$ cat src/rtl/hci_ts_mem_bank_adapter_pkg.sv
// Shared types and constants for the TCDM bank adapter with test-and-set support.
package hci_ts_mem_bank_adapter_pkg;

    typedef enum logic {
        HCI_TS_IDLE,
        HCI_TS_WB
    } hci_ts_state_e;

    // Write-back fill pattern, sliced to the data width at the point of use.
    localparam int unsigned               HCI_TS_MAX_DW   = 1024;
    localparam logic [HCI_TS_MAX_DW-1:0]  HCI_TS_WB_VALUE = '1;

endpackage

$ cat src/rtl/hci_ts_mem_bank_adapter_if.sv
// Interconnect-side request/response bundle of one memory bank port.
interface hci_ts_mem_bank_adapter_if #(
    parameter int unsigned AW = 32,
    parameter int unsigned DW = 32,
    parameter int unsigned BW = 8,
    parameter int unsigned IW = 20
);
    logic              req_i;
    logic              gnt_o;
    logic [AW-1:0]     add_i;
    logic              wen_i;
    logic [DW-1:0]     data_i;
    logic [DW/BW-1:0]  be_i;
    logic [IW-1:0]     id_i;
    logic              ts_set_i;
    logic              r_valid_o;
    logic [DW-1:0]     r_data_o;
    logic [IW-1:0]     r_id_o;

    modport master (
        output req_i, add_i, wen_i, data_i, be_i, id_i, ts_set_i,
        input  gnt_o, r_valid_o, r_data_o, r_id_o
    );

    modport slave (
        input  req_i, add_i, wen_i, data_i, be_i, id_i, ts_set_i,
        output gnt_o, r_valid_o, r_data_o, r_id_o
    );
endinterface

$ cat src/rtl/hci_ts_mem_bank_adapter.sv
// Per-bank adapter between a TCDM interconnect port and a single-port SRAM, with test-and-set.
// Optional output register stage: define HCI_TS_BANK_OUT_REG_EN (response latency 2 instead of 1).
//
// state       | meaning
// ------------+-----------------------------------------------------------
// HCI_TS_IDLE | grant every request, SRAM driven straight from the request
// HCI_TS_WB   | one-cycle all-ones write-back of a test-and-set, no grant
module hci_ts_mem_bank_adapter
    import hci_ts_mem_bank_adapter_pkg::*;
#(
    parameter int unsigned AW = 32,
    parameter int unsigned DW = 32,
    parameter int unsigned BW = 8,
    parameter int unsigned IW = 20
) (
    input  logic                   clk_i,
    input  logic                   rst_i,
    hci_ts_mem_bank_adapter_if.slave bus,
    output logic                   sram_req_o,
    output logic                   sram_we_o,
    output logic [AW-3:0]          sram_add_o,
    output logic [DW-1:0]          sram_wdata_o,
    output logic [DW/BW-1:0]       sram_be_o,
    input  logic [DW-1:0]          sram_rdata_i
);

    hci_ts_state_e   state_q, state_d;
    logic [AW-3:0]   ts_add_q;
    logic            ts_latch;
    logic            gnt;
    logic            grant;
    logic            r_valid_q;
    logic [IW-1:0]   r_id_q;
    logic            unused_add;

    assign unused_add = ^bus.add_i[1:0];
    assign grant      = bus.req_i & gnt;
    assign bus.gnt_o  = gnt;

    always_ff @(posedge clk_i) begin
        if (rst_i) begin
            state_q   <= HCI_TS_IDLE;
            ts_add_q  <= '0;
            r_valid_q <= 1'b0;
            r_id_q    <= '0;
        end else begin
            state_q   <= state_d;
            r_valid_q <= grant;
            if (ts_latch) ts_add_q <= bus.add_i[AW-1:2];
            if (grant)    r_id_q   <= bus.id_i;
        end
    end

    always_comb begin
        state_d      = state_q;
        gnt          = 1'b0;
        ts_latch     = 1'b0;
        sram_req_o   = 1'b0;
        sram_we_o    = 1'b0;
        sram_add_o   = ts_add_q;
        sram_wdata_o = '0;
        sram_be_o    = '0;
        case (state_q)
            HCI_TS_IDLE: begin
                gnt          = 1'b1;
                sram_req_o   = bus.req_i;
                sram_we_o    = ~bus.wen_i;
                sram_add_o   = bus.add_i[AW-1:2];
                sram_wdata_o = bus.data_i;
                sram_be_o    = bus.be_i;
                if (bus.req_i && bus.ts_set_i && bus.wen_i) begin
                    ts_latch = 1'b1;
                    state_d  = HCI_TS_WB;
                end
            end
            HCI_TS_WB: begin
                // A reset landing in this cycle must not let the write-back reach the SRAM.
                sram_req_o   = ~rst_i;
                sram_we_o    = ~rst_i;
                sram_add_o   = ts_add_q;
                sram_wdata_o = HCI_TS_WB_VALUE[DW-1:0];
                sram_be_o    = '1;
                state_d      = HCI_TS_IDLE;
            end
            default: state_d = HCI_TS_IDLE;
        endcase
    end

`ifdef HCI_TS_BANK_OUT_REG_EN
    logic            out_valid_q;
    logic [DW-1:0]   out_data_q;
    logic [IW-1:0]   out_id_q;

    always_ff @(posedge clk_i) begin
        if (rst_i) begin
            out_valid_q <= 1'b0;
            out_data_q  <= '0;
            out_id_q    <= '0;
        end else begin
            out_valid_q <= r_valid_q;
            out_data_q  <= sram_rdata_i;
            out_id_q    <= r_id_q;
        end
    end

    assign bus.r_valid_o = out_valid_q;
    assign bus.r_data_o  = out_data_q;
    assign bus.r_id_o    = out_id_q;
`else
    assign bus.r_valid_o = r_valid_q;
    assign bus.r_data_o  = sram_rdata_i;
    assign bus.r_id_o    = r_id_q;
`endif

endmodule

$ cat src/flat_wrapper.sv
// flat-port wrapper written by rule: the top's interface ports become plain ports
module hci_ts_mem_bank_adapter_flat import hci_ts_mem_bank_adapter_pkg::*;
#(
    parameter int unsigned AW = 32,
    parameter int unsigned DW = 32,
    parameter int unsigned BW = 8,
    parameter int unsigned IW = 20
)
  (clk_i, rst_i, sram_req_o, sram_we_o, sram_add_o, sram_wdata_o, sram_be_o, sram_rdata_i, bus_req_i, bus_add_i, bus_wen_i, bus_data_i, bus_be_i, bus_id_i, bus_ts_set_i, bus_gnt_o, bus_r_valid_o, bus_r_data_o, bus_r_id_o);
  hci_ts_mem_bank_adapter_if #(.AW(AW), .DW(DW), .BW(BW), .IW(IW)) bus_i ();
  input  logic clk_i;
  input  logic rst_i;
  output logic sram_req_o;
  output logic sram_we_o;
  output logic [AW-3:0] sram_add_o;
  output logic [DW-1:0] sram_wdata_o;
  output logic [DW/BW-1:0] sram_be_o;
  input  logic [DW-1:0] sram_rdata_i;
  input wire logic [$bits(bus_i.req_i)-1:0] bus_req_i;
  input wire logic [$bits(bus_i.add_i)-1:0] bus_add_i;
  input wire logic [$bits(bus_i.wen_i)-1:0] bus_wen_i;
  input wire logic [$bits(bus_i.data_i)-1:0] bus_data_i;
  input wire logic [$bits(bus_i.be_i)-1:0] bus_be_i;
  input wire logic [$bits(bus_i.id_i)-1:0] bus_id_i;
  input wire logic [$bits(bus_i.ts_set_i)-1:0] bus_ts_set_i;
  output wire logic [$bits(bus_i.gnt_o)-1:0] bus_gnt_o;
  output wire logic [$bits(bus_i.r_valid_o)-1:0] bus_r_valid_o;
  output wire logic [$bits(bus_i.r_data_o)-1:0] bus_r_data_o;
  output wire logic [$bits(bus_i.r_id_o)-1:0] bus_r_id_o;
  assign bus_i.req_i = bus_req_i;
  assign bus_i.add_i = bus_add_i;
  assign bus_i.wen_i = bus_wen_i;
  assign bus_i.data_i = bus_data_i;
  assign bus_i.be_i = bus_be_i;
  assign bus_i.id_i = bus_id_i;
  assign bus_i.ts_set_i = bus_ts_set_i;
  assign bus_gnt_o = bus_i.gnt_o;
  assign bus_r_valid_o = bus_i.r_valid_o;
  assign bus_r_data_o = bus_i.r_data_o;
  assign bus_r_id_o = bus_i.r_id_o;
  hci_ts_mem_bank_adapter #(.AW(AW), .DW(DW), .BW(BW), .IW(IW)) u_core (.clk_i(clk_i), .rst_i(rst_i), .bus(bus_i), .sram_req_o(sram_req_o), .sram_we_o(sram_we_o), .sram_add_o(sram_add_o), .sram_wdata_o(sram_wdata_o), .sram_be_o(sram_be_o), .sram_rdata_i(sram_rdata_i));
endmodule
$ cat config.mk
export PLATFORM = asap7
export DESIGN_NAME = hci_ts_mem_bank_adapter_flat
export DESIGN_NICKNAME = d
export VERILOG_FILES = /design/src/rtl/hci_ts_mem_bank_adapter_pkg.sv /design/src/rtl/hci_ts_mem_bank_adapter_if.sv /design/src/rtl/hci_ts_mem_bank_adapter.sv /design/src/flat_wrapper.sv
export SDC_FILE = /design/constraint.sdc
export NUM_CORES = 1
export LEC_CHECK = 0
export BUFFER_PORTS_ARGS = -buffer_cell BUFx4_ASAP7_75t_R
export CORE_MARGIN = 1.5
export CORE_UTILIZATION = 48
export CORNER = WC
export DETAILED_ROUTE_END_ITERATION = 10
export PLACE_DENSITY = 0.95
export SLEW_MARGIN = 40
export SYNTH_ARGS = -nofsm -noshare
export SYNTH_HDL_FRONTEND = slang
export SYNTH_SLANG_ARGS = --single-unit
export TNS_END_PERCENT = 20
$ cat constraint.sdc
# times in ps, capacitances in fF
create_clock -name clk_i -period 895 [get_ports clk_i]
set_input_delay 89.5 -clock clk_i [delete_from_list [all_inputs] [get_ports clk_i]]
set_output_delay 89.5 -clock clk_i [all_outputs]
set_load 0.5 [all_outputs]
Word level (Yosys, flattened, before mapping). Index checks and enable logic that the tools add are counted.

Bits in registers: 52. Word-level logic and storage cells: 19.

Multiplexer cells: 9. Reductions and logical operators: 2. Bitwise gates (word level): 4.

Operators by type and width (number): $pmux W32 S2 (1); $pmux W30 S2 (1); $pmux W4 S2 (1); $pmux W1 S2 (3); $mux W1 (3); $not A1 Y1 (3); $logic_and A1 B1 Y1 (2); $and A1 B1 Y1 (1).

Logic depth before layout (Yosys ltp). Gate-level depths: netlist of run 1.

Depth after elaboration: 4. Gate-level depth with buffers: 7. Mapped depth without buffers: 3.

Worst setup path after synthesis of run 1. OpenSTA, ideal clock, no wires.

Kind: reg-to-output. Start point: register u_core.state_q. End point: output port sram_wdata_o[16]. Arrival time: 264.0 ps. Cell stages (with the launch flop): 6. Slack: 541.5 ps. Required time: 805.5 ps. Buffers on the path: 3. Cell sequence: DFFHQNx1 -> BUFx6f -> INVx1 -> BUFx2 -> BUFx2 -> OR2x2.

Word-level cells in the longest chain between the ends: 2.

Ends and longest elaborated chain: start: declaration (line hci_ts_mem_bank_adapter.sv:27) `hci_ts_state_e state_q, state_d;`; start signal: assignment (line hci_ts_mem_bank_adapter.sv:47) `state_q <= state_d;`; $not A1 Y1 (line hci_ts_mem_bank_adapter.sv:63) `case (state_q)`; $pmux W32 S2 * (line hci_ts_mem_bank_adapter.sv:63); end: declaration (line flat_wrapper.sv:16) `output logic [DW-1:0] sram_wdata_o;`.

Every way passes the cells marked *; elsewhere a longest branch is shown, timed or not.

Worst setup path in the final report of run 1.
Start point: register u_core.state_q. End point: output port sram_add_o[19].

Word-level cells in the longest chain between the ends: 2.

Ends and longest elaborated chain: $not A1 Y1 (line hci_ts_mem_bank_adapter.sv:63); $pmux W30 S2 * (line hci_ts_mem_bank_adapter.sv:63); end: declaration (line flat_wrapper.sv:15) `output logic [AW-3:0] sram_add_o;`.

Marks and branches as above.

==> results.ini, run 1 <==
[clock_network]
cts_resized = 0
cts_tree = done
ctsHoldBuffers = 0
numCtsBuffers = 5
clkTransAtPathRegs_ps = 77
clock-sinks = 52
cts_setup_buffers = 0
htreeDepth = 2
clkLatencyLatePin_ps = 86
cts_root_buf = BUFx2
cts_buffer_depth = 2

[logic_synthesis]
ys_types = 13
yosysTopAreaCell = DFFHQNx1
syn-num-nets = 573
synth_top_area_share_pct = 31.8
synth_ff_type = DFFHQNx1
ys_ff_latch = 52
synth_xor_area_share_pct = 0
synth_comb_area_leader = buffers and inverters
synth_compound_area_share_pct = 19.1
async_flop_share_pct = 0
yosys.area_share.simple_pct = 22.2
synthTopCellsByArea = DFFHQNx1 (32%), NAND2x1 (15%), OA211x2 (12%)
synthCells = 448
syn_area_sq_um = 47.7
seq_area_frac_synth_pct = 31.8
synth_warnings = 1
synthAdderAreaFrac_pct = 0
syn_avg_cell_area_sq_um = 0.106

[die]
io-pin-count = 247
die_area_sq_um = 168
die_w_um = 13.0
rows = 36
core_area_sq_um = 96.6
fp.dieH_um = 13.0
start_util_pct = 49.4

[cells_and_area]
nFillCells = 464
drive_gt1_share_pct = 59.3
design_area_sq_um = 61.6
multiInputGateArea_sq_um = 19.7
fin_nets = 660
area_growth_pct = 29.2
ff_latch_area_sq_um = 15.2
final_util_pct = 63.7
diodes = 0

[timing]
fin_crit_ps = 636
setup_viol = 0
finalHoldViolCount = 0
fmax_mhz = 1570
fin_crit_sh_pct = 71.0
maxSlewViolCount = 0
fin_setup_tns_ps = 0
maxSlewHeadroom_pct = 45.4
rsz0062_at_grt = no
worstMarginPinSlew_ps = 175
fin_skew_ps = 8.17

[detailed_routing]
drt_iter0_drc = 92
ant_nets = 0
wl_per_cell_um = 1.83
via_per_inst = 5.82
wirelength_um = 1110
vias = 3541
drc_errors = 0
drt_first_pass_iters = 4

[flow_run]
drv_cap = 0

[place]
placed_area_sq_um = 59.6
port_buffers = 180
hpwl_um = 913
place_congestion = 0.673

[power]
p_per_area_nw_per_um2 = 2140
vdd_drop_max_v = 0.000874
leakage_nw = 805

[critical_path]
critPathMostFrequentCell = BUFx6f
critical_path_class = flip-flop to output port
path_buf_inv = 4
startpoint_type = flip-flop
path_cells = BUFx2 -> BUFx6f -> BUFx6f -> NAND2x1 -> OA21x2 -> BUFx4
cp_top_family = buffers and inverters
crit_path_end_kind = output port
arrival_ps = 546
critPathSlowestCell = DFFHQNx3
worst-path-max-fanout = 33
crit_path_max_incr_delay_ps = 192
crit_required_ps = 806

[global_route]
grtUsageTotal_pct = 7.94
grt_pass1_vias = 3655
grt_overflow_total = 0
grt_start_max_net_pins = 61
grt_pass1_wl_um = 1720

[hold_path]
min_path_type = input pin to flip-flop

[status]
outcome = completed

[layout by cell type (no fill, tap or decap)]
cell and n:
BUFx4 180, INVx1 82, NAND2x1 82, DFFHQNx1 51, OA211x2 50, OR2x2 36, OA21x2 32, BUFx2 7
BUFx6f 4, BUFx16f 2, INVx2 1, INVx3 1, AND4x1 1, NOR2x1 1, AND3x1 1, BUFx24 1
INVx5 1, BUFx5 1, BUFx3 1, DFFHQNx3 1
[state kept, by name, indices dropped and copies added, names as in the netlist]
name and flops:
u_core.state_q 1, u_core.ts_add_q 30, u_core.bus.r_valid_o 1, u_core.bus.r_id_o 20
[synth_stat cells, types with 2 or more instances]
master	count
INVx1	84
BUFx12f	3
NAND2x1	82
BUFx3	32
OR2x2	36
BUFx2	72
OA211x2	50
DFFHQNx1	52
OA21x2	32
BUFx6f	2
[report_power, final]
part / internal, mW / total [mW] / switching (mW)
clock: 0.0148 / 0.0330 / 0.0181
combinational: 0.0263 / 0.0392 / 0.0122
sequential: 0.0578 / 0.0597 / 0.00181
[stage by stage]
step	setup slack [ps]	std cells	total power [mW]	hold slack, ps
global placement	385	594	0.100	113
detailed placement	374	596	0.101	113
global route	240	608	0.136	10.4
finish	259	608	0.132	17.9
floorplan	541	448	0.0857	87.4
CTS	261	604	0.132	16.2
[layout make-up]
class / instances / share of cell area, %
Tap cell: 72 / 3.41
Inverter: 84 / 6.04
Sequential cell: 52 / 24.7
Timing Repair Buffer: 189 / 32.3
Clock buffer: 7 / 1.42
Multi-Input combinational cell: 203 / 32.0
Clock inverter: 1 / 0.166
[worst paths after layout]
check	slack [ps]	from	to	cells past startpoint
setup / recovery	259	u_core.state_q	sram_add_o[19]	6
hold / removal	18	rst_i	u_core.bus.r_valid_o	2
setup reg to reg	438	u_core.state_q	u_core.ts_add_q[20]	6
hold reg to reg	112	u_core.ts_add_q[16]	u_core.ts_add_q[16]	2
[routing by layer]
layer	wire (um)	GRT usage, %	vias up	share of wire, %
M4	213	7.77	136	19
M3	453	14.1	265	41
M5	97	3.94	10	8.7
M2	347	13.8	1671	31
M6	1	0.112	0	0.090
M7	0	0	-	0
M1	-	-	1459	-
[worst register-to-register path, delay by kind of cell, from the launching register on]
family	cells	stage delay, ps
compound gates	1	39
buf+inv	3	130
flops	1	192
simple gates	2	76
[logic make-up after synthesis]
group	after synthesis
compound gates	82
buf+inv	193
flops	52
simple gates	121
Power figures use the tool's default switching activity.
==> run 2: changes to the inputs <==
--- a/config.mk
+++ b/config.mk
@@ -7,10 +7,10 @@
 export LEC_CHECK = 0
 export BUFFER_PORTS_ARGS = -buffer_cell BUFx4_ASAP7_75t_R
 export CORE_MARGIN = 1.5
-export CORE_UTILIZATION = 48
+export CORE_UTILIZATION = 40
 export CORNER = WC
 export DETAILED_ROUTE_END_ITERATION = 10
-export PLACE_DENSITY = 0.95
+export PLACE_DENSITY = 0.9
 export SLEW_MARGIN = 40
 export SYNTH_ARGS = -nofsm -noshare
 export SYNTH_HDL_FRONTEND = slang
==> constraint.sdc (replaced) <==
# times in ps, capacitances in fF
create_clock -name clk_i -period 550 [get_ports clk_i]
set_input_delay 55 -clock clk_i [delete_from_list [all_inputs] [get_ports clk_i]]
set_output_delay 55 -clock clk_i [all_outputs]
set_load 0.5 [all_outputs]
==> results.ini, run 2 (synthesis gave the netlist of run 1 again) <==
[critical_path]
ff2ff_path_depth = 4
arrival_ps = 459
startpoint_type = flip-flop
worst-path-max-fanout = 58
r2r-start = u_core.state_q
crit_required_ps = 495
crit_path_end_kind = output port
path_cells = BUFx5 -> NAND2x1 -> OA21x2 -> BUFx4
worst-r2r-setup-slack_ps = 154
critPathSlowestCell = DFFHQNx3
r2r_end = u_core.ts_add_q[13]
critical_path_class = flip-flop to output port
crit_path_max_incr_delay_ps = 135

[power]
p_total_mw = 0.214
leakage_nw = 769
p_per_area_nw_per_um2 = 3510
vdd_drop_max_v = 0.00173

[global_route]
grt_overflow_total = 0
grt_start_max_net_pins = 59
grtUsageTotal_pct = 7.19
grt_pass1_wl_um = 1800
grt_pass1_vias = 3651

[cells_and_area]
final_util_pct = 53.4
fin_nets = 659
final_common_cell = BUFx4
design_area_sq_um = 61.0
layout_common_cells = BUFx4 (185), INVx1 (82), NAND2x1 (82), DFFHQNx1 (51), OA211x2 (50)
area_growth_pct = 28.1
nFillCells = 551
drive_gt1_share_pct = 59.3
regMostFlops = u_core.ts_add_q
largest_register_ff_count = 30
diodes = 0

[detailed_routing]
vias = 3582
wl_m2_um = 358
drc_errors = 0
drt_first_pass_iters = 4
wirelength_um = 1180
via_per_inst = 5.84
wl_per_cell_um = 1.92
drt_iter0_drc = 106
wl_m4_um = 229
ant_nets = 0
wl_m3_um = 489

[timing]
setup_viol = 0
fin_setup_tns_ps = 0
fin_crit_ps = 514
fin_skew_ps = 5.19
fin_crit_sh_pct = 93.4
maxSlewHeadroom_pct = 42.0
finalHoldViolCount = 0
fmax_mhz = 1950
maxSlewViolCount = 0
worstMarginPinSlew_ps = 186
rsz0062_at_grt = no

[hold_path]
whs_endpoint = u_core.bus.r_valid_o
min_path_type = input pin to flip-flop
holdPathStages = 3
hp-start = rst_i

[die]
fp.dieH_um = 13.9
die_area_sq_um = 194
rows = 39
io-pin-count = 247
start_util_pct = 41.7
die_w_um = 13.9
core_area_sq_um = 114

[place]
place_congestion = 0.658
placed_area_sq_um = 59.8
port_buffers = 180
hpwl_um = 974

[clock_network]
htreeDepth = 2
cts_root_buf = BUFx4
cts_tree = done
cts_buffer_depth = 2
cts_setup_buffers = 0
cts_resized = 0
numCtsBuffers = 5
clkLatencyLatePin_ps = 84
clkTransAtPathRegs_ps = 42
clock-sinks = 52

[status]
outcome = completed

[flow_run]
drv_cap = 0

-- run 2: changes by cell type in the layout (fill, tap and decap cells not counted), sizes merged --
cell  previous run  this run
INV             85        84
-- run 2: worst max-delay path by stage --
stage	start	end	slack, ps
after CTS	u_core.state_q	sram_add_o[24]	46
after detailed placement	u_core.state_q	sram_add_o[24]	148
after floorplan	u_core.state_q	u_core.ts_add_q[0]	218
after global routing	u_core.state_q	sram_add_o[26]	25
final	u_core.state_q	sram_add_o[24]	36
after global placement	u_core.state_q	sram_add_o[26]	152
-- run 2: power breakdown --
part	total (mW)	leakage, nW	switching [mW]	internal [mW]
Clock	0.0546	18.6	0.0272	0.0274
Combinational	0.0633	607	0.0206	0.0421
Sequential	0.0965	143	0.00255	0.0938
Total	0.214	769	0.0503	0.163
-- run 2: final cells by class --
cell class	count	area [sq um]	area share, %
Inverter	84	3.72	6.09
Sequential cell	52	15.2	24.9
Tap cell	78	2.27	3.73
Multi-Input combinational cell	203	19.7	32.3
Timing Repair Buffer	188	19.1	31.3
Clock buffer	8	1.04	1.70
-- run 2: metal layers --
| metal | global-route usage, % | share of wire (%) | vias up |
|---|---|---|---|
| M1 | - | - | 1457 |
| M2 | 12.0 | 30 | 1703 |
| M3 | 13.1 | 42 | 285 |
| M4 | 7.17 | 19 | 133 |
| M5 | 3.53 | 8.3 | 4 |
| M6 | 0.0634 | 0 | 0 |
| M7 | 0 | 0 | - |
-- run 2: per-stage QoR --
step | instances | setup slack (ps) | hold slack [ps]
6_report | 613 | 36.3 | 19.3
3_5_place_dp | 602 | 148 | 93.9
4_1_cts | 612 | 46.4 | 0.993
2_1_floorplan | 448 | 218 | 52.9
3_3_place_gp | 602 | 152 | 91.7
5_1_grt | 613 | 24.5 | 14.8
-- run 2: timing repair --
| action | 4_1_cts | 5_1_grt |
|---|---|---|
| endpoints found under the setup margin | 0 | 0 |
| hold buffers | 2 | 1 |
| endpoints found under the hold margin | 2 | 1 |
-- run 2: worst max-delay path: cells and delay by family, from the launching register on --
kind / cells / cell delay (ps)
flops: 1 / 135
buf+inv: 2 / 122
compound gates: 1 / 39
simple gates: 1 / 48
==> run 3: changes to the inputs <==
--- a/config.mk
+++ b/config.mk
@@ -6,6 +6,7 @@
 export NUM_CORES = 1
 export LEC_CHECK = 0
 export BUFFER_PORTS_ARGS = -buffer_cell BUFx4_ASAP7_75t_R
+export CORE_ASPECT_RATIO = 1.5
 export CORE_MARGIN = 1.5
 export CORE_UTILIZATION = 40
 export CORNER = WC
==> results.ini, run 3 (synthesis gave the netlist of run 1 again) <==
[status]
outcome = completed

[cells_and_area]
nFillCells = 567
fin_nets = 664
multiInputGateArea_sq_um = 19.7
regMostFlops = u_core.ts_add_q
ff_latch_area_sq_um = 15.2
layout_common_cells = BUFx4 (185), INVx1 (82), NAND2x1 (82), DFFHQNx1 (51), OA211x2 (50)
largest_register_ff_count = 30
drive_gt1_share_pct = 59.6
diodes = 0
final_common_cell = BUFx4
area_growth_pct = 32.5

[die]
fp.dieH_um = 16.4
die_w_um = 11.9
core_area_sq_um = 117
io-pin-count = 247
rows = 49
die_area_sq_um = 195
start_util_pct = 40.7

[hold_path]
whs_endpoint = u_core.bus.r_valid_o
min_path_type = input pin to flip-flop
hp-start = rst_i
holdPathStages = 3

[power]
leakage_nw = 826
p_per_area_nw_per_um2 = 3480
vdd_drop_max_v = 0.00155

[detailed_routing]
drt_first_pass_iters = 2
via_per_inst = 5.58
wl_per_cell_um = 1.78
wirelength_um = 1140
drt_iter0_drc = 71
vias = 3557
ant_nets = 0
drc_errors = 0

[critical_path]
arrival_ps = 466
ff2ff_path_depth = 6
r2r_end = u_core.ts_add_q[26]
crit_path_end_kind = output port
worst-r2r-setup-slack_ps = 153
worst-path-max-fanout = 29
crit_required_ps = 495
startpoint_type = flip-flop
r2r-start = u_core.state_q
critical_path_class = flip-flop to output port

[place]
place_congestion = 0.610
hpwl_um = 921
dp_slack_ps = 147
port_buffers = 180

[flow_run]
drv_cap = 0

[clock_network]
ctsHoldBuffers = 3
cts_root_buf = BUFx4
clkLatencyLatePin_ps = 84
cts_tree = done
clock-sinks = 52
numCtsBuffers = 5
cts_resized = 0
cts_buffer_depth = 2
clkTransAtPathRegs_ps = 43
htreeDepth = 2
cts_setup_buffers = 0

[timing]
fin_skew_ps = 6.14
worstMarginPinSlew_ps = 167
setup_ws_ps = 29.0
fin_setup_tns_ps = 0
fin_crit_ps = 521
maxSlewHeadroom_pct = 47.7
fmax_mhz = 1920
fin_crit_sh_pct = 94.7
rsz0062_at_grt = no
maxSlewViolCount = 0
setup_viol = 0
finalHoldViolCount = 0

[global_route]
grt_pass1_vias = 3729
grtUsageTotal_pct = 7.02
grt_overflow_total = 0
grt_pass1_wl_um = 1760
grt_start_max_net_pins = 61

==> run 3: cell count changes in the layout (fill, tap and decap cells not counted), sizes merged <==
cell	delta
BUF	+5
==> run 3: worst max path at each step <==
stage	from	end	slack, ps	cells past startpoint
finish	u_core.state_q	sram_add_o[5]	29	6
global route	u_core.state_q	sram_add_o[0]	11	6
CTS	u_core.state_q	sram_add_o[18]	44	4
detailed placement	u_core.state_q	sram_add_o[18]	147	4
global placement	u_core.state_q	sram_add_o[10]	153	4
floorplan	u_core.state_q	u_core.ts_add_q[0]	218	6
==> run 3: area by class of cell <==
| type | count | share of cell area, % |
|---|---|---|
| clock buffer | 8 | 1.80 |
| inverter | 84 | 5.89 |
| multi-input combinational | 203 | 31.2 |
| sequential | 52 | 24.1 |
| tap | 98 | 4.53 |
| timing repair buffer | 193 | 32.5 |
==> run 3: worst max-delay path, cell delays in order (launching register included) <==
cell and delay [ps]:
DFFHQNx3 139, BUFx5 57, BUFx16f 40, BUFx16f 40, NAND2x1 27, OA21x2 34, BUFx4 33
==> run 3: layer usage <==
layer	wire length, um	global-route usage (%)	part of all wire [%]
M7	0	0	0
M6	0	0	0
M5	112	4.02	9.9
M4	156	4.87	14
M3	522	13.7	46
M2	346	12.0	30
==> run 3: where the power goes <==
group / switching, mW / total, mW / internal (mW)
sequential: 0.00258 / 0.0965 / 0.0938
clock: 0.0276 / 0.0587 / 0.0311
combinational: 0.0206 / 0.0647 / 0.0434
==> run 3: through the flow <==
step | cells | total power, mW | hold slack (ps) | util [%] | instance area, sq um
2_1_floorplan | 448 | 0.139 | 52.9 | - | 47.7
3_3_place_gp | 621 | 0.162 | 90.8 | 51.4 | 60.2
3_5_place_dp | 621 | 0.163 | 92.2 | 51.4 | 60.2
4_1_cts | 632 | 0.220 | 15.0 | 52.6 | 61.6
5_1_grt | 638 | 0.227 | 14.2 | 53.9 | 63.1
6_report | 638 | 0.220 | 19.2 | 53.9 | 63.1
